Note: the PDK is modified. The flow below ran on IHP SG13G2 with a modified .lib file, in which the cells' delays, pin capacitances and power were randomly rescaled. The results are therefore not those of the original IHP SG13G2. The other PDK files (.lef, .gds, wire RC) are unchanged.

## config.mk

```make
export PLATFORM = ihp-sg13g2
export DESIGN_NAME = stack_lifo
export DESIGN_NICKNAME = d
export VERILOG_FILES = /design/src/rtl/stack_pkg.sv /design/src/rtl/stack_pointer.sv /design/src/rtl/stack_lifo.sv
export SDC_FILE = /design/constraint.sdc
export NUM_CORES = 1
export LEC_CHECK = 0
export BUFFER_PORTS_ARGS = -buffer_cell sg13g2_buf_4
export CORE_AREA = 24 24 117 120
export DETAILED_ROUTE_END_ITERATION = 10
export DIE_AREA = 0 0 141 144
export GPL_TIMING_DRIVEN = 0
export LIB_FILES = /design/modified/sg13g2_stdcell_typ_1p20V_25C.lib
export SLEW_MARGIN = 0
export SYNTH_ARGS = -nofsm -noshare
export SYNTH_HDL_FRONTEND = slang
export SYNTH_SLANG_ARGS = --single-unit
```

## constraint.sdc

```tcl
create_clock -name clk -period 0.8 [get_ports clk]
set_input_delay 0.16 -clock clk [delete_from_list [all_inputs] [get_ports clk]]
set_output_delay 0.16 -clock clk [all_outputs]
set_load 0.1 [all_outputs]
```

## src/rtl/stack_pkg.sv

```systemverilog
// Shared constants and operation decode for the stack_lifo operand/return store.
// Optional feature macro used by stack_lifo: STACK_ERR_EN (sticky overflow/underflow flags).
package stack_pkg;

    localparam int STACK_WIDTH = 8;
    localparam int STACK_DEPTH = 3;

    typedef enum logic [1:0] {
        OP_NONE    = 2'd0,
        OP_PUSH    = 2'd1,
        OP_POP     = 2'd2,
        OP_REPLACE = 2'd3
    } op_e;

    // Push+pop on an empty stack has nothing to replace, so it degrades to a plain push.
    function automatic op_e decode_op(
        input logic i_push,
        input logic i_pop,
        input logic i_full,
        input logic i_empty
    );
        op_e op;
        op = OP_NONE;
        if (i_push && i_pop && !i_empty) begin
            op = OP_REPLACE;
        end else if (i_push && !i_full) begin
            op = OP_PUSH;
        end else if (i_pop && !i_push && !i_empty) begin
            op = OP_POP;
        end
        return op;
    endfunction

endpackage

```

## src/rtl/stack_pointer.sv

```systemverilog
// Up/down occupancy counter for stack_lifo; load port kept for reuse, tied off by the stack.
module stack_pointer #(
    parameter int PTR_W = 2
) (
    input  logic             i_clk,
    input  logic             i_rst_n,
    input  logic             i_inc,
    input  logic             i_dec,
    input  logic             i_load,
    input  logic [PTR_W-1:0] i_load_value,
    output logic [PTR_W-1:0] o_count
);

    logic [PTR_W-1:0] r_count;

    // Caller guarantees inc and dec are mutually exclusive and bounded.
    always_ff @(posedge i_clk or negedge i_rst_n) begin
        if (!i_rst_n) begin
            r_count <= '0;
        end else if (i_load) begin
            r_count <= i_load_value;
        end else if (i_inc) begin
            r_count <= r_count + PTR_W'(1);
        end else if (i_dec) begin
            r_count <= r_count - PTR_W'(1);
        end
    end

    assign o_count = r_count;

endmodule

```

## src/rtl/stack_lifo.sv

```systemverilog
// LIFO stack with registered pop data and combinational full/empty decode of the pointer.
// Optional macro STACK_ERR_EN adds sticky overflow/underflow outputs.
module stack_lifo
    import stack_pkg::*;
#(
    parameter int WIDTH = STACK_WIDTH,
    parameter int DEPTH = STACK_DEPTH,
    parameter int PTR_W = $clog2(DEPTH + 1)
) (
    input  logic             clk,
    input  logic             rst,
    // push/pop are plain per-cycle strobes with no valid/ready handshake:
    // every cycle they are high performs one operation, bounded by full/empty.
    input  logic             push,
    input  logic             pop,
    input  logic [WIDTH-1:0] data_in,
    output logic [WIDTH-1:0] data_out,
    output logic             empty,
    output logic             full,
    output logic [PTR_W-1:0] pointer
`ifdef STACK_ERR_EN
    ,
    output logic             overflow,
    output logic             underflow
`endif
);

    op_e              w_op;
    logic [PTR_W-1:0] w_ptr;
    logic [PTR_W-1:0] w_top_idx;
    logic [PTR_W-1:0] w_wr_idx;
    logic             w_full;
    logic             w_empty;
    logic             w_inc;
    logic             w_dec;
    logic             w_wr_en;
    logic             w_rd_en;
    logic [WIDTH-1:0] w_top_data;

    logic [WIDTH-1:0] r_mem [DEPTH];
    logic [WIDTH-1:0] r_data_out;

    assign w_full    = (w_ptr == PTR_W'(DEPTH));
    assign w_empty   = (w_ptr == '0);
    assign w_op      = decode_op(push, pop, w_full, w_empty);
    assign w_inc     = (w_op == OP_PUSH);
    assign w_dec     = (w_op == OP_POP);
    assign w_top_idx = w_ptr - PTR_W'(1);
    assign w_wr_en   = (w_op == OP_PUSH) || (w_op == OP_REPLACE);
    assign w_rd_en   = (w_op == OP_POP) || (w_op == OP_REPLACE);
    // A replace overwrites the current top; a push fills the next free slot.
    assign w_wr_idx  = (w_op == OP_REPLACE) ? w_top_idx : w_ptr;

    stack_pointer #(
        .PTR_W(PTR_W)
    ) u_ptr (
        .i_clk       (clk),
        .i_rst_n     (rst),
        .i_inc       (w_inc),
        .i_dec       (w_dec),
        .i_load      (1'b0),
        .i_load_value('0),
        .o_count     (w_ptr)
    );

    always_comb begin
        w_top_data = '0;
        for (int i = 0; i < DEPTH; i++) begin
            if (w_top_idx == PTR_W'(i)) begin
                w_top_data = r_mem[i];
            end
        end
    end

    always_ff @(posedge clk or negedge rst) begin
        if (!rst) begin
            for (int i = 0; i < DEPTH; i++) begin
                r_mem[i] <= '0;
            end
        end else begin
            for (int i = 0; i < DEPTH; i++) begin
                if (w_wr_en && (w_wr_idx == PTR_W'(i))) begin
                    r_mem[i] <= data_in;
                end
            end
        end
    end

    always_ff @(posedge clk or negedge rst) begin
        if (!rst) begin
            r_data_out <= '0;
        end else if (w_rd_en) begin
            r_data_out <= w_top_data;
        end
    end

    assign data_out = r_data_out;
    assign empty    = w_empty;
    assign full     = w_full;
    assign pointer  = w_ptr;

`ifdef STACK_ERR_EN
    logic r_overflow;
    logic r_underflow;

    // Sticky until reset; a push+pop while full is a legal replace, not an overflow.
    always_ff @(posedge clk or negedge rst) begin
        if (!rst) begin
            r_overflow  <= 1'b0;
            r_underflow <= 1'b0;
        end else begin
            if (push && !pop && w_full) begin
                r_overflow <= 1'b1;
            end
            if (pop && w_empty) begin
                r_underflow <= 1'b1;
            end
        end
    end

    assign overflow  = r_overflow;
    assign underflow = r_underflow;
`endif

endmodule

```

## ihp-sg13g2_excerpts/config.mk

```make
# Excerpt of ihp-sg13g2/config.mk
# The design's config.mk overrides what is set with ?=.
export DONT_USE_CELLS += \
sg13g2_lgcp_1 \
sg13g2_sighold \
sg13g2_slgcp_1 \
sg13g2_dfrbp_2
export IO_PLACER_V ?= Metal2
export IO_PLACER_H ?= Metal3
export CORE_MARGIN ?= 17.5
export PLACE_DENSITY ?= 0.65
export MIN_ROUTING_LAYER    ?= Metal2
export MAX_ROUTING_LAYER    ?= Metal5
```

## ihp-sg13g2_excerpts/tech.lef

```lef
# Excerpt of ihp-sg13g2/lef/sg13g2_tech.lef
LAYER Metal2
  TYPE ROUTING ;
  DIRECTION VERTICAL ;
  PITCH 0.48 ;
  WIDTH 0.20 ;
END Metal2
LAYER Metal3
  TYPE ROUTING ;
  DIRECTION HORIZONTAL ;
  PITCH 0.42 ;
  WIDTH 0.20 ;
END Metal3
LAYER Metal4
  TYPE ROUTING ;
  DIRECTION VERTICAL ;
  PITCH 0.48 ;
  WIDTH 0.20 ;
END Metal4
LAYER Metal5
  TYPE ROUTING ;
  DIRECTION HORIZONTAL ;
  PITCH 0.42 ;
  WIDTH 0.20 ;
END Metal5
# Excerpt of ihp-sg13g2/lef/sg13g2_stdcell.lef
SITE CoreSite
  CLASS CORE ;
  SIZE 0.48 BY 3.78 ;
END CoreSite
```

## ihp-sg13g2_excerpts/setRC.tcl

```tcl
# Excerpt of ihp-sg13g2/setRC.tcl
# Resistance in kohm and capacitance in pF, per um of wire. Final timing uses extracted values instead.
set_layer_rc -layer Metal2 -resistance 2.53519E-03 -capacitance 1.69121E-04
set_layer_rc -layer Metal3 -resistance 1.54329E-03 -capacitance 1.82832E-04
set_layer_rc -layer Metal4 -resistance 6.31424E-04 -capacitance 1.66454E-04
set_layer_rc -layer Metal5 -resistance 6.84051E-04 -capacitance 8.57431E-05
set_wire_rc -signal -resistance 2.07259E-03 -capacitance 1.73072E-04
set_wire_rc -clock -resistance 2.48603E-03 -capacitance 1.44812E-04
```

## ihp-sg13g2_excerpts/modified/cells.lib

```liberty
/* Modified .lib (not the original IHP SG13G2 values) */
/* Excerpt of the modified library that the flow read. Cells: for some kinds of gate, the type with
   the most instances after synthesis of the first run. Some cells of the worst setup path after
   synthesis of the first run are included. Delay tables are given for some arcs of that path, cut
   to the rows and columns near its slews and loads. The other tables are samples, cut to their
   first index points. Everything else is left out. */
/* /design/modified/sg13g2_stdcell_typ_1p20V_25C.lib (modified) */
library (sg13g2_stdcell_typ_1p20V_25C) {
  delay_model : table_lookup;
  capacitive_load_unit (1,pf);
  leakage_power_unit : "1pW";
  time_unit : "1ns";
  voltage_unit : "1V";
  nom_voltage : 1.2;
  power_lut_template (POWER_7x7ds1) {
    variable_1 : input_transition_time;
    variable_2 : total_output_net_capacitance;
  }
  lu_table_template (TIMING_DELAY_7x7ds1) {
    variable_1 : input_net_transition;
    variable_2 : total_output_net_capacitance;
  }
  power_lut_template (passive_POWER_7x1ds1) {
    variable_1 : input_transition_time;
  }
  cell (sg13g2_a22oi_1) {
    area : 10.8486;
    cell_leakage_power : 281.896;
    pin (Y) {
      direction : "output";
      function : "!((A1*A2)+(B1*B2))";
      timing () {
        related_pin : "A1";
        timing_sense : negative_unate;
        timing_type : combinational;
        cell_rise (TIMING_DELAY_7x7ds1) {
          index_1 ("0.0186, 0.0966, 0.174");
          index_2 ("0.001, 0.0234, 0.039");
          values ( \
            "0.0443417, 0.152151, 0.226108", \
            "0.067263, 0.179462, 0.253724", \
            "0.0808934, 0.202195, 0.277121" \
          );
        }
      }
      internal_power () {
        related_pin : "B2";
        rise_power (POWER_7x7ds1) {
          index_1 ("0.0186, 0.0966, 0.174");
          index_2 ("0.001, 0.0234, 0.039");
          values ( \
            "0.00228175, 0.00249721, 0.00248681", \
            "0.00204825, 0.00229782, 0.0023511", \
            "0.00209446, 0.00228071, 0.00227318" \
          );
        }
      }
    }
    pin (A1) {
      direction : "input";
      capacitance : 0.0026691;
      rise_capacitance : 0.00264929;
      fall_capacitance : 0.00268892;
    }
    pin (A2) {
      direction : "input";
      capacitance : 0.00266229;
      rise_capacitance : 0.00270647;
      fall_capacitance : 0.00261812;
    }
    pin (B1) {
      direction : "input";
      capacitance : 0.00261257;
      rise_capacitance : 0.00273054;
      fall_capacitance : 0.0024946;
    }
    pin (B2) {
      direction : "input";
      capacitance : 0.00259324;
      rise_capacitance : 0.00264776;
      fall_capacitance : 0.00253872;
    }
  }
  cell (sg13g2_and2_1) {
    area : 9.072;
    cell_leakage_power : 213.296;
    pin (X) {
      direction : "output";
      function : "(A*B)";
      timing () {
        related_pin : "A";
        timing_sense : positive_unate;
        timing_type : combinational;
        cell_rise (TIMING_DELAY_7x7ds1) {
          index_1 ("0.0186, 0.0966");
          index_2 ("0.001, 0.0234, 0.039");
          values ( \
            "0.0603307, 0.122925, 0.162694", \
            "0.0896234, 0.153103, 0.192804" \
          );
        }
      }
    }
    pin (A) {
      direction : "input";
      capacitance : 0.00269511;
      rise_capacitance : 0.00269703;
      fall_capacitance : 0.00269318;
    }
    pin (B) {
      direction : "input";
      capacitance : 0.00268829;
      rise_capacitance : 0.00274487;
      fall_capacitance : 0.0026317;
    }
  }
  cell (sg13g2_buf_2) {
    area : 9.072;
    cell_leakage_power : 203.33;
    pin (X) {
      direction : "output";
      function : "A";
      timing () {
        related_pin : "A";
        timing_sense : positive_unate;
        timing_type : combinational;
        cell_rise (TIMING_DELAY_7x7ds1) {
          index_1 ("0.0966, 0.174, 0.3294, 0.6408");
          index_2 ("0.001, 0.0468");
          values ( \
            "0.0682611, 0.120248", \
            "0.0859451, 0.139013", \
            "0.111538, 0.167693", \
            "0.146684, 0.210057" \
          );
        }
      }
    }
    pin (A) {
      direction : "input";
      capacitance : 0.00240972;
      rise_capacitance : 0.00244996;
      fall_capacitance : 0.00236948;
    }
  }
  cell (sg13g2_dfrbpq_1) {
    area : 48.9888;
    cell_leakage_power : 872.982;
    pin (Q) {
      direction : "output";
      function : "IQ";
      timing () {
        related_pin : "CLK";
        timing_sense : non_unate;
        timing_type : rising_edge;
        cell_rise (TIMING_DELAY_7x7ds1) {
          index_1 ("0.0186, 0.0966");
          index_2 ("0.108, 0.18");
          values ( \
            "0.30571, 0.439159", \
            "0.331159, 0.464693" \
          );
        }
      }
    }
    pin (CLK) {
      direction : "input";
      capacitance : 0.00299125;
      rise_capacitance : 0.0032069;
      fall_capacitance : 0.00273967;
      internal_power () {
        rise_power (passive_POWER_7x1ds1) {
          index_1 ("0.0186, 0.0966, 0.174");
          values ( \
            "0.00806416, 0.00778216, 0.00780144" \
          );
        }
      }
    }
    pin (D) {
      direction : "input";
      capacitance : 0.00153319;
      rise_capacitance : 0.00152229;
      fall_capacitance : 0.0015441;
    }
    pin (RESET_B) {
      direction : "input";
      capacitance : 0.00549359;
      rise_capacitance : 0.00550432;
      fall_capacitance : 0.00548465;
    }
    ff (IQ,IQN) {
      clear : "RESET_B'";
      clocked_on : "CLK";
      next_state : "D";
    }
  }
  cell (sg13g2_inv_2) {
    area : 7.2576;
    cell_leakage_power : 287.18;
    pin (Y) {
      direction : "output";
      function : "!(A)";
      timing () {
        related_pin : "A";
        timing_sense : negative_unate;
        timing_type : combinational;
        cell_fall (TIMING_DELAY_7x7ds1) {
          index_1 ("0.0186, 0.0966");
          index_2 ("0.001, 0.0468");
          values ( \
            "0.0173028, 0.0716669", \
            "0.0342181, 0.117249" \
          );
        }
      }
    }
    pin (A) {
      direction : "input";
      capacitance : 0.00624237;
      rise_capacitance : 0.00635404;
      fall_capacitance : 0.00613069;
    }
  }
  cell (sg13g2_mux2_1) {
    area : 18.144;
    cell_leakage_power : 357.192;
    pin (X) {
      direction : "output";
      function : "(!S*A0)+(S*A1)";
      timing () {
        related_pin : "A0";
        timing_sense : positive_unate;
        timing_type : combinational;
        cell_rise (TIMING_DELAY_7x7ds1) {
          index_1 ("0.0186, 0.0966");
          index_2 ("0.001, 0.0234, 0.039");
          values ( \
            "0.0482127, 0.0913093, 0.118398", \
            "0.0698852, 0.113185, 0.140333" \
          );
        }
      }
      internal_power () {
        related_pin : "S";
        rise_power (POWER_7x7ds1) {
          index_1 ("0.0186, 0.0966, 0.174");
          index_2 ("0.001, 0.0234");
          values ( \
            "0.00916754, 0.00955194", \
            "0.00907528, 0.0094402", \
            "0.00904377, 0.00933718" \
          );
        }
      }
    }
    pin (A0) {
      direction : "input";
      capacitance : 0.00236347;
      rise_capacitance : 0.00239956;
      fall_capacitance : 0.00232737;
    }
    pin (A1) {
      direction : "input";
      capacitance : 0.00245192;
      rise_capacitance : 0.00248787;
      fall_capacitance : 0.00241597;
    }
    pin (S) {
      direction : "input";
      capacitance : 0.00429276;
      rise_capacitance : 0.0043321;
      fall_capacitance : 0.00425343;
    }
  }
  cell (sg13g2_nand2b_1) {
    area : 9.072;
    cell_leakage_power : 201.93;
    pin (Y) {
      direction : "output";
      function : "!(!A_N*B)";
      timing () {
        related_pin : "A_N";
        timing_sense : positive_unate;
        timing_type : combinational;
        cell_rise (TIMING_DELAY_7x7ds1) {
          index_1 ("0.0186, 0.0966, 0.174");
          index_2 ("0.001, 0.0234, 0.039");
          values ( \
            "0.0385465, 0.0869966, 0.119202", \
            "0.0632264, 0.112099, 0.144443", \
            "0.0787915, 0.128111, 0.160404" \
          );
        }
      }
    }
    pin (A_N) {
      direction : "input";
      capacitance : 0.00262335;
      rise_capacitance : 0.00265836;
      fall_capacitance : 0.00258834;
    }
    pin (B) {
      direction : "input";
      capacitance : 0.00353968;
      rise_capacitance : 0.00367814;
      fall_capacitance : 0.00340124;
    }
  }
  cell (sg13g2_nor2_1) {
    area : 7.2576;
    cell_leakage_power : 127.702;
    pin (Y) {
      direction : "output";
      function : "!(A+B)";
      timing () {
        related_pin : "B";
        timing_sense : negative_unate;
        timing_type : combinational;
        cell_rise (TIMING_DELAY_7x7ds1) {
          index_1 ("0.0186, 0.0966");
          index_2 ("0.039, 0.0648, 0.108");
          values ( \
            "0.178004, 0.280266, 0.451562", \
            "0.202433, 0.305089, 0.476673" \
          );
        }
      }
    }
    pin (A) {
      direction : "input";
      capacitance : 0.00288865;
      rise_capacitance : 0.00286157;
      fall_capacitance : 0.00291572;
    }
    pin (B) {
      direction : "input";
      capacitance : 0.00277311;
      rise_capacitance : 0.00284313;
      fall_capacitance : 0.00270307;
    }
  }
  cell (sg13g2_o21ai_1) {
    area : 9.072;
    cell_leakage_power : 203.89;
    pin (Y) {
      direction : "output";
      function : "!((A1+A2)*B1)";
      timing () {
        related_pin : "A1";
        timing_sense : negative_unate;
        timing_type : combinational;
        cell_rise (TIMING_DELAY_7x7ds1) {
          index_1 ("0.0186, 0.0966");
          index_2 ("0.001, 0.0234");
          values ( \
            "0.0594889, 0.199028", \
            "0.08486, 0.227868" \
          );
        }
      }
    }
    pin (A1) {
      direction : "input";
      capacitance : 0.00300068;
      rise_capacitance : 0.00308312;
      fall_capacitance : 0.00291824;
    }
    pin (A2) {
      direction : "input";
      capacitance : 0.00297313;
      rise_capacitance : 0.00313951;
      fall_capacitance : 0.00280676;
    }
    pin (B1) {
      direction : "input";
      capacitance : 0.00285657;
      rise_capacitance : 0.00293666;
      fall_capacitance : 0.00277648;
    }
  }
  cell (sg13g2_xnor2_1) {
    area : 14.5152;
    cell_leakage_power : 268.778;
    pin (Y) {
      direction : "output";
      function : "!(A^B)";
      timing () {
        related_pin : "A";
        timing_sense : non_unate;
        timing_type : combinational;
        cell_rise (TIMING_DELAY_7x7ds1) {
          index_1 ("0.0186, 0.0966");
          index_2 ("0.001, 0.0234");
          values ( \
            "0.041885, 0.14354", \
            "0.0630921, 0.168309" \
          );
        }
      }
    }
    pin (A) {
      direction : "input";
      capacitance : 0.00444121;
      rise_capacitance : 0.00446743;
      fall_capacitance : 0.00441499;
    }
    pin (B) {
      direction : "input";
      capacitance : 0.00401976;
      rise_capacitance : 0.00403659;
      fall_capacitance : 0.00400294;
    }
  }
}
```

The following results are with the modified .lib, not the original.
Word-level counts from Yosys, hierarchy flattened
Index checks and enable logic that the tools add are counted.
{ "word_totals": {"reg_bits": 34, "inputBits": 12, "output_inout_bits": 12, "word_cells": 41} }
{ "classes": {"add_sub_neg": 2, "n_eq_ne": 8, "n_mux": 9, "reduce_logical": 17} }
{ "ops": {"columns": ["op", "n"], "rows": [
  ["two-way mux 8 bit", 3],
  ["two-way mux 2 bit", 6],
  ["equality test 2 bit (second input constant)", 5],
  ["logical AND 1 bit", 8],
  ["equality test 2 x 1 -> 1 bit (second input constant)", 3],
  ["zero test 2 bit", 3],
  ["zero test 1 bit", 3],
  ["adder 2 x 1 -> 2 bit (second input constant)", 1],
  ["logical OR 1 bit", 2],
  ["nonzero test 2 bit", 1],
  ["subtractor 2 x 1 -> 2 bit (second input constant)", 1]
]} }

Depth between registers and ports, before layout
Gate-level depths: netlist of the first run.
{ "logic_depth": {"ltp_word": 10, "mapped_depth": 5, "mapped_depth_nobuf": 3} }

Modules after synthesis
From an unflattened synthesis of the first run, not the netlist that was laid out.
{ "hier_totals": {"cells_unflattened": 134, "hier_area_um2": 2938.7} }
{ "modules_own_cells": {"columns": ["module", "instances", "cells_each", "area_per_inst_um2", "seq_area_each_um2"], "rows": [
  ["stack_lifo", 1, 122, 2746.4, 1567.6],
  ["stack_pointer", 1, 12, 192.3, 98.0]
]} }

Worst setup path before layout of the first run
OpenSTA, ideal clock, no wires.
{ "synth_path": {"kind": "flip-flop to output port", "from": "register u_ptr.r_count[1] (netlist: u_ptr.o_count[1])", "to": "output full", "arrival_ps": 946, "required_ps": 640, "slack_ps": -306, "stages_incl_launch_ff": 4, "path_buffers": 1, "cell_sequence": "dfrbpq_1 > buf_2 > inv_2 > nor2_1"} }
{ "synth_between": {"elab_chain_cells": 1} }
{ "synth_rtl": {"columns": ["element", "line", "text"], "rows": [
  ["start: declaration", "stack_pointer.sv:14", "logic [PTR_W-1:0] r_count;"],
  ["start signal: assignment", "stack_pointer.sv:21", "r_count <= i_load_value;"],
  ["start signal: assignment", "stack_pointer.sv:23", "r_count <= r_count + PTR_W'(1);"],
  ["start signal: assignment", "stack_pointer.sv:25", "r_count <= r_count - PTR_W'(1);"],
  ["equality test 2 bit", "stack_lifo.sv:43", "assign w_full = (w_ptr == PTR_W'(DEPTH));"],
  ["end: declaration", "stack_lifo.sv:19", "output logic full,"]
]} }
No other way between the ends.

Final worst setup path of the first run
Same ends and word-level chain as after synthesis.

Use of the excerpt's cells after synthesis of the first run
{ "synth_cells_by_type": {"columns": ["lib_cell", "n", "total_area_um2"], "rows": [
  ["dfrbpq_1", 34, 1665.6],
  ["mux2_1", 34, 616.9],
  ["a22oi_1", 17, 184.4],
  ["and2_1", 10, 90.7],
  ["o21ai_1", 10, 90.7],
  ["buf_2", 4, 36.3],
  ["nor2_1", 3, 21.8],
  ["inv_2", 2, 14.5],
  ["xnor2_1", 1, 14.5],
  ["nand2b_1", 1, 9.1],
  ["other types (9)", 12, 165.1],
  ["all cells", 128, 2909.7]
]} }

Worst setup path after synthesis of the first run, arc by arc
OpenSTA, ideal clock, no wires.
{ "synth_launch": {"kind": "flip-flop to output port", "launch_clock_arrival_ns": 0.0000} }
{ "synth_arcs": {"columns": ["lib_cell", "pins", "edge_in_out", "input_slew_ns", "fanout", "load_cap_pF", "arc_delay_ns", "out_arrival_ns"], "rows": [
  ["dfrbpq_1", "CLK to Q", "rise to rise", 0.0000, 6, 0.1128, 0.3085, 0.3085],
  ["buf_2", "A to X", "rise to rise", 0.3092, 10, 0.0322, 0.1462, 0.4547],
  ["inv_2", "A to Y", "rise to fall", 0.0603, 9, 0.0242, 0.0617, 0.5164],
  ["nor2_1", "B to Y", "fall to rise", 0.0491, 1, 0.1000, 0.4296, 0.9460]
]} }
{ "synth_capture": {"arrival_ns": 0.9460, "required_ns": 0.6400, "slack_ns": -0.3060} }

The following results are with the modified .lib, not the original.
==> run metrics, run 1 <==
final wirelength 5.84 mm; critical path class flop to primary output; Crit path largest cell delay 0.14 ns; max-fanout violation count 0; crit path cell chain buf_8 > buf_16 > inv_4 > buf_8 > nor2_2 > buf_8; DIE AREA 20300 um2; layout cell share with drive strength beyond 1 28.0%; Netlist cell types 19; residual DRC count 0; H-tree levels 3; Max Cap Viol 0; outcome completed; Synth Area per Inst 22.7 um2; Filler Cell Count 493; cell mode on critical path buf_8; drt pass-1 iters 4; routed len/inst 32.1 um; DIE HEIGHT 144 um; slew margin rel. 90.8%; gr usage total 4.16%; number of global-route vias before repair 1280; total CTS buffers 9; RSZ-0062 raised after global routing no; Final ANT Viol Nets 0; cts hold-fix bufs 0; Tap Cells 0; endpoint type of the worst setup path primary output; sequential share of the synthesized area 57.2%; final instance area 3650 um2; Nets 190; PortBufs 22; Ports 24; Final period util 95.4%; Congestion Overflow GR 0; Post-Place Setup Slack -0.0800 ns; setup TNS 0 ns; WP data required 0.64 ns; CTS sink cnt 34; FP Rows 24; CTS clk-pin slew, worst paths 0.03 ns; Area after DPL 3320 um2; worst setup margin 0.0369 ns; slowest CP cell dfrbpq_2; largest net degree at the start of global routing 9; Arrival @ worst endpoint 0.60 ns; ant diodes 0; routability-driven placement congestion ratio 0.501; root buffer cell buf_4; core region area 8400 um2; endpoints failing setup 0; Leak 624 nW; Max Slew Vio Count 0; worst hold slack 0.129 ns; Syn Inst Count 128; post-DP HPWL 4.20 mm; first-pass GRT wire length 8.86 mm; width of the die 141 um; clock skew 0.00397 ns; register bit total from synthesis 34; Area growth syn-to-layout 25.4%; Peak Freq 1310 MHz; antenna violations before repair 0; Synth Cell Area 2910 um2; worst hold path type primary input to flop; 1st-iter DRT viols 41; Hold Vio Cnt, Final 0; Initial Util 34.6%; worst vdd ir 14.5 mV; fin crit period 0.763 ns; critical path launch point type flop; via count 1161; Sequential cell area 1670 um2; clock latency on the worst-skew pair 0.16 ns; Warnings, synthesis 1; Buf+Inv Stages, Crit Path 5; CP delay by family, top buffers and inverters; power density over cell area 1740 nW/um2; syn_nets 140; worst slew pin tran 0.230 ns; Critical Path Fanout Max 8; Max clock buf depth 2; via/cell ratio 6.38; TritonCTS clock tree done; Multi-input gate area 1100 um2
## worst reg2reg max path, stage by stage (launching register included)
cell	delay, ns
dfrbpq_2	0.14
buf_1	0.06
nand2b_1	0.08
a21oi_2	0.20
mux2_1	0.14
## final timing paths
kind	start	endpoint	slack [ns]	cells past startpoint
worst max-delay path	u_ptr.o_count[1]	full	0.04	6
worst min-delay path	data_in[5]	r_mem[13]	0.13	2
worst max register to register	u_ptr.o_count[1]	r_mem[21]	0.11	4
worst min register to register	r_mem[13]	r_mem[13]	0.20	1
max in group asynchronous	rst	r_mem[4]	0.33	3
min in group asynchronous	rst	r_mem[10]	0.26	2
## cells in the mapped netlist, drive strengths merged
cell type / n / area share [%]
a21oi: 2 / 0.81
a22oi: 17 / 6.3
and2: 10 / 3.1
and3: 1 / 0.44
buf: 10 / 4.7
dfrbpq: 34 / 57
inv: 3 / 0.69
mux2: 34 / 21
nand2b: 1 / 0.31
nor2: 3 / 0.75
nor2b: 1 / 0.31
o21ai: 10 / 3.1
xnor2: 1 / 0.50
xor2: 1 / 0.50
## per-stage QoR
stage	power, mW	cells	util (%)
6_report	6.37	182	43.4
5_1_grt	6.71	182	43.4
4_1_cts	6.32	178	42.4
3_5_place_dp	5.31	161	39.5
3_3_place_gp	5.19	150	38.6
2_1_floorplan	4.58	128	-
## cell type report
class                   instances  share of cell area, %
clock inverters                 6                  0.895
inverters                       3                  0.646
clock buffers                   9                   3.58
flip-flops and latches         34                   45.7
multi-input cells              81                   30.0
repair buffers                 39                   14.8
plain buffers                  10                   4.33
## registers in the layout, indices dropped and copies added (netlist names)
signal and cells:
data_out 8, r_mem 24, u_ptr.o_count 2
## report_power, final
group          total, mW  switching (mW)  internal, mW
combinational       2.71            1.48          1.23
sequential          2.79           0.294          2.50
clock              0.866           0.435         0.430
total               6.37            2.21          4.16
## cell usage in the layout, fill, tap and decap left out
cell	instances
buf_1	14
and3_1	1
inv_2	1
a21oi_2	1
nor2_1	1
a21oi_1	1
xnor2_1	1
inv_1	7
and2_1	10
dfrbpq_2	2
o21ai_1	10
dfrbpq_1	32
mux2_1	34
inv_4	1
buf_16	1
a22oi_1	17
nor2b_1	1
xor2_1	1
buf_4	32
buf_8	8
buf_2	3
nor2_2	2
nand2b_1	1
## metal layers
metal | wire [um] | track usage [%] | vias up
Metal5 | 0 | 0 | -
Metal4 | 246 | 0.376 | 0
Metal3 | 2620 | 6.90 | 28
Metal2 | 2970 | 9.66 | 536
Metal1 | - | - | 597
## timing repair
action	CTS	global route
setup endpoints to repair	2	2
cloned	0	0
pin swaps	1	2
setup buffers	2	4
gates resized for setup	11	7
## logic make-up (layout without fill, tap and decap cells)
logic type | count (synthesis) | in the layout | share of synthesized area [%]
AO/OA/AOI/OAI | 29 | 29 | 10.3
XOR/XNOR | 2 | 2 | 0.998
buffers and inverters | 13 | 67 | 5.36
flip-flops | 34 | 34 | 57.2
multiplexers | 34 | 34 | 21.2
AND/OR/NAND/NOR | 16 | 16 | 4.93
No activity file was read; power rests on OpenSTA's default activity.
==> run 2: changes to the inputs <==
--- a/config.mk
+++ b/config.mk
@@ -6,9 +6,9 @@
 export NUM_CORES = 1
 export LEC_CHECK = 0
 export BUFFER_PORTS_ARGS = -buffer_cell sg13g2_buf_4
-export CORE_AREA = 24 24 117 120
+export CORE_AREA = 18 18 111 114
 export DETAILED_ROUTE_END_ITERATION = 10
-export DIE_AREA = 0 0 141 144
+export DIE_AREA = 0 0 129 132
 export GPL_TIMING_DRIVEN = 0
 export LIB_FILES = /design/modified/sg13g2_stdcell_typ_1p20V_25C.lib
 export SLEW_MARGIN = 0
The following results are with the modified .lib, not the original.
==> run 2 against run 1 <==
Effect of this change:
- worst hold slack better by 0.0030 ns
- clock power up 0.8%
- non-clock buffer count down 6
- sequential power about the same
- combinational power down 3%
- critical endpoint is now empty
==> run metrics, run 2 (same netlist as run 1, synthesis figures left out) <==
WP data required 0.64 ns; drt pass-1 iters 4; Final period util 95.6%; setup bufs post-CTS 0; Congestion Overflow GR 0; Tap Cells 0; GRT Metal4 Usage 0.108%; 1st-iter DRT viols 57; Leak 673 nW; setup TNS 0 ns; number of global-route vias before repair 1244; layout cell share with drive strength beyond 1 29.0%; DIE HEIGHT 132 um; FP Rows 25; final wirelength 5.87 mm; first-pass GRT wire length 8.83 mm; core region area 8750 um2; slew margin rel. 90.2%; via count 1163; total CTS buffers 9; Largest Register r_mem; Initial Util 33.2%; endpoint type of the worst setup path primary output; Ports 24; CTS sink cnt 34; H-tree levels 3; final instance area 3560 um2; Hold Vio Cnt, Final 0; CTS clk-pin slew, worst paths 0.03 ns; worst vdd ir 14.2 mV; Largest register FFs 24; PortBufs 22; post-DP HPWL 4.11 mm; ant diodes 0; commonest non-fill, non-tap cell in the layout mux2_1; Max Cap Viol 0; root buffer cell buf_4; width of the die 129 um; Max clock buf depth 2; Peak Freq 1310 MHz; TritonCTS clock tree done; Final ANT Viol Nets 0; critical path launch point type flop; Post-Place Setup Slack -0.132 ns; routed len/inst 33.4 um; Filler Cell Count 533; max-fanout violation count 0; Area growth syn-to-layout 22.3%; worst hold path type primary input to flop; GR Util Metal2 12.0%; Sequential cell area 1670 um2; clock latency on the worst-skew pair 0.16 ns; Max Slew Vio Count 0; Multi-input gate area 1100 um2; worst setup margin 0.0353 ns; via/cell ratio 6.61; Arrival @ worst endpoint 0.60 ns; outcome completed; fin crit period 0.765 ns; gr busiest metal Metal2; worst hold slack 0.132 ns; Metal3 Use GR 8.21%; routability-driven placement congestion ratio 0.483; largest net degree at the start of global routing 9; power density over cell area 1760 nW/um2; worst slew pin tran 0.245 ns; DIE AREA 17000 um2; clock skew 0.00430 ns; antenna violations before repair 0; residual DRC count 0; Area after DPL 3320 um2; endpoints failing setup 0; Nets 184; gr usage total 4.99%; most frequent cells in the layout mux2_1 (34), dfrbpq_1 (32), buf_4 (31); critical path class flop to primary output; Critical Path Fanout Max 8
run 2: cell type report:
| class | instances | area share (%) |
|---|---|---|
| flip-flops and latches | 34 | 46.9 |
| multi-input cells | 81 | 30.8 |
| repair buffers | 33 | 12.9 |
| plain buffers | 10 | 4.28 |
| clock buffers | 9 | 3.67 |
| clock inverters | 6 | 0.917 |
| inverters | 3 | 0.561 |
run 2: timing repair:
item                                    CTS  global route
hold buffers                              0             0
endpoints found under the setup margin    2             3
resized for setup                         7             6
run 2: routing by layer:
layer | vias up | wire, um
Metal1 | 583 | -
Metal2 | 546 | 2970
Metal4 | 0 | 192
Metal5 | - | 0
Metal3 | 34 | 2710
run 2: per-stage QoR:
| step | total power, mW | instances | utilization [%] |
|---|---|---|---|
| after global placement | 5.18 | 150 | 37.0 |
| after CTS | 6.24 | 176 | 40.2 |
| after global routing | 6.60 | 176 | 40.7 |
| after floorplan | 4.58 | 128 | - |
| final | 6.28 | 176 | 40.7 |
| after detailed placement | 5.29 | 161 | 37.9 |
run 2: worst paths after layout:
| check | start | depth (start not counted) | end | slack, ns |
|---|---|---|---|---|
| worst max-delay path | u_ptr.o_count[0] | 5 | empty | 0.04 |
| worst min-delay path | data_in[6] | 2 | r_mem[14] | 0.13 |
| worst max register to register | u_ptr.o_count[1] | 6 | data_out[6] | 0.13 |
| worst min register to register | r_mem[3] | 1 | r_mem[3] | 0.20 |
| max in group asynchronous | rst | 3 | data_out[3] | 0.28 |
| min in group asynchronous | rst | 2 | r_mem[7] | 0.24 |
run 2: power breakdown:
part,switching [mW],internal [mW],total (mW)
registers,0.293,2.50,2.79
clock network,0.441,0.431,0.873
logic,1.47,1.15,2.62
total,2.21,4.08,6.28
run 2: worst max-delay path, cell delays in order (launching register included):
cell and delay [ns]:
dfrbpq_2 0.13, buf_8 0.06, buf_1 0.07, buf_8 0.07, nor2_2 0.04, buf_8 0.08
==> run 3: changes to the inputs <==
--- a/config.mk
+++ b/config.mk
@@ -5,10 +5,11 @@
 export SDC_FILE = /design/constraint.sdc
 export NUM_CORES = 1
 export LEC_CHECK = 0
+export ABC_AREA = 1
 export BUFFER_PORTS_ARGS = -buffer_cell sg13g2_buf_4
-export CORE_AREA = 18 18 111 114
+export CORE_AREA = 18 18 113 116
 export DETAILED_ROUTE_END_ITERATION = 10
-export DIE_AREA = 0 0 129 132
+export DIE_AREA = 0 0 131 134
 export GPL_TIMING_DRIVEN = 0
 export LIB_FILES = /design/modified/sg13g2_stdcell_typ_1p20V_25C.lib
 export SLEW_MARGIN = 0
The following results are with the modified .lib, not the original.
==> run 3 against run 2 <==
Effect of this change:
- sequential power is essentially flat
- total power grew 16%
- non-clock buffer count grew 6
==> run metrics, run 3 <==
Power Total 7.27 mW; H-tree levels 3; DIE HEIGHT 134 um; number of global-route vias before repair 1461; Leak 652 nW; most common flop cell mapped by yosys dfrbpq_1; residual DRC count 0; Synth Area per Inst 17.5 um2; TritonCTS clock tree done; PortBufs 23; RSZ-0062 raised after global routing no; total CTS buffers 9; 1st-iter DRT viols 70; Synth Cell Area 3060 um2; Sequential cell area 1670 um2; Metal3 WL 2.66 mm; worst hold path type primary input to flop; Hold Vio Cnt, Final 0; cts hold-fix bufs 0; Congestion Overflow GR 0; Nets 242; CTS clk-pin slew, worst paths 0.03 ns; Final ANT Viol Nets 0; Largest Register r_mem; syn_nets 187; clock skew 0.00317 ns; first-pass GRT wire length 9.29 mm; fin crit period 0.735 ns; Final period util 91.9%; Multi-input gate area 1180 um2; clock latency on the worst-skew pair 0.16 ns; power density over cell area 1890 nW/um2; Area growth syn-to-layout 25.9%; DIE AREA 17600 um2; slowest CP cell dfrbpq_2; crit path cell chain buf_16 > buf_8 > nand2_2 > inv_4 > buf_16; Warnings, synthesis 1; Tap Cells 0; CP delay by family, top buffers and inverters; top-count cell post-synth nor2_1; endpoint type of the worst setup path primary output; final wirelength 5.79 mm; top post-synthesis cells by count nor2_1 (46), dfrbpq_1 (34), a21oi_1 (21); share of the synthesized area in the top cell type 54.5%; top cells by area, synth dfrbpq_1 (54%), nor2_1 (11%), a21oi_1 (6.2%); cell mode on critical path buf_16; Arrival @ worst endpoint 0.58 ns; setup TNS 0 ns; Metal2 wire length 3.10 mm; ant diodes 0; slew margin rel. 92.7%; worst vdd ir 11.5 mV; max layer used Metal4; outcome completed; post-DP HPWL 4.14 mm; core region area 8940 um2; via count 1332; Metal4 wire len 29 um; Max clock buf depth 2; gr usage total 4.92%; Filler Cell Count 567; register bit total from synthesis 34; Ports 24; commonest non-fill, non-tap cell in the layout nor2_1; via/cell ratio 5.69; root buffer cell buf_4; worst slew pin tran 0.183 ns; routed len/inst 24.7 um; Netlist cell types 20; worst hold slack 0.131 ns; WP data required 0.64 ns; largest net degree at the start of global routing 9; width of the die 131 um; Max Slew Vio Count 0; critical path launch point type flop; Initial Util 34.2%; FP Rows 25; Crit path largest cell delay 0.14 ns; critical path class flop to primary output; Synth area leader dfrbpq_1; Max Cap Viol 0; routability-driven placement congestion ratio 0.464; Syn Inst Count 175; Peak Freq 1360 MHz; max-fanout violation count 0; Buf+Inv Stages, Crit Path 4; drt pass-1 iters 4; Largest register FFs 24; sequential share of the synthesized area 54.5%; CTS sink cnt 34; antenna violations before repair 0; most frequent cells in the layout nor2_1 (46), buf_4 (35), dfrbpq_1 (32); endpoints failing setup 0; layout cell share with drive strength beyond 1 30.3%; final core occ 43.1%; Critical Path Fanout Max 8
==> run 3: cell count changes in the layout (fill, tap and decap cells not counted), sizes merged, moves of 10 or more <==
| cell | delta |
|---|---|
| nor2 | +52 |
| mux2 | -29 |
| a21oi | +19 |
| nor3 | +18 |
| o21ai | -10 |
==> run 3: repair_timing <==
item	4_1_cts	5_1_grt
pin swaps	5	3
endpoints found under the hold margin	0	0
endpoints found under the setup margin	25	27
setup buffers	7	3
gates resized for setup	11	5
==> run 3: report_power, final <==
part / internal [mW] / switching, mW / total, mW
logic: 1.37 / 2.26 / 3.63
clock network: 0.430 / 0.434 / 0.865
registers: 2.52 / 0.258 / 2.78
==> run 3: cells by family after synthesis <==
logic type      count (synthesis)  synth area share [%]
simple gates                   89                  25.6
buf+inv                        17                  7.42
flops                          34                  54.5
xor+xnor                        1                 0.475
compound gates                 29                  9.07
mux                             5                  2.97
==> run 3: final cells by class <==
| type | count | share of cell area [%] |
|---|---|---|
| sequential | 34 | 43.4 |
| multi-input combinational | 124 | 30.6 |
| timing repair buffer | 44 | 15.6 |
| buffer | 5 | 3.72 |
| clock buffer | 9 | 3.39 |
| inverter | 12 | 2.55 |
| clock inverter | 6 | 0.849 |
==> run 3: final timing paths <==
kind / from / end / slack, ns / depth (start not counted)
max in group asynchronous: rst / data_out[2] / 0.14 / 4
min in group asynchronous: rst / r_mem[2] / 0.25 / 2
setup reg to reg: u_ptr.o_count[0] / r_mem[1] / 0.07 / 9
hold / removal: data_in[3] / r_mem[3] / 0.13 / 2
hold reg to reg: r_mem[12] / r_mem[12] / 0.20 / 2
setup / recovery: u_ptr.o_count[0] / full / 0.06 / 5
==> run 3: through the flow <==
stage,instance area [um2],setup slack (ns),cells
after floorplan,3070,-0.0888,175
after global placement,3410,0.0383,198
after detailed placement,3490,-0.235,209
after CTS,3800,0.00500,231
after global routing,3850,0.00837,234
final,3850,0.0647,234
==> run 3: metal layers <==
| layer | global-route usage, % | vias up |
|---|---|---|
| Metal5 | 0 | - |
| Metal4 | 0 | 0 |
| Metal3 | 8.03 | 8 |
| Metal2 | 12.2 | 595 |
| Metal1 | - | 729 |
==> run 3: worst register-to-register path: cells and delay by family (launching register included) <==
family	cells	stage delay [ns]
buf+inv	4	0.24
flops	1	0.14
mux	1	0.10
simple gates	4	0.19
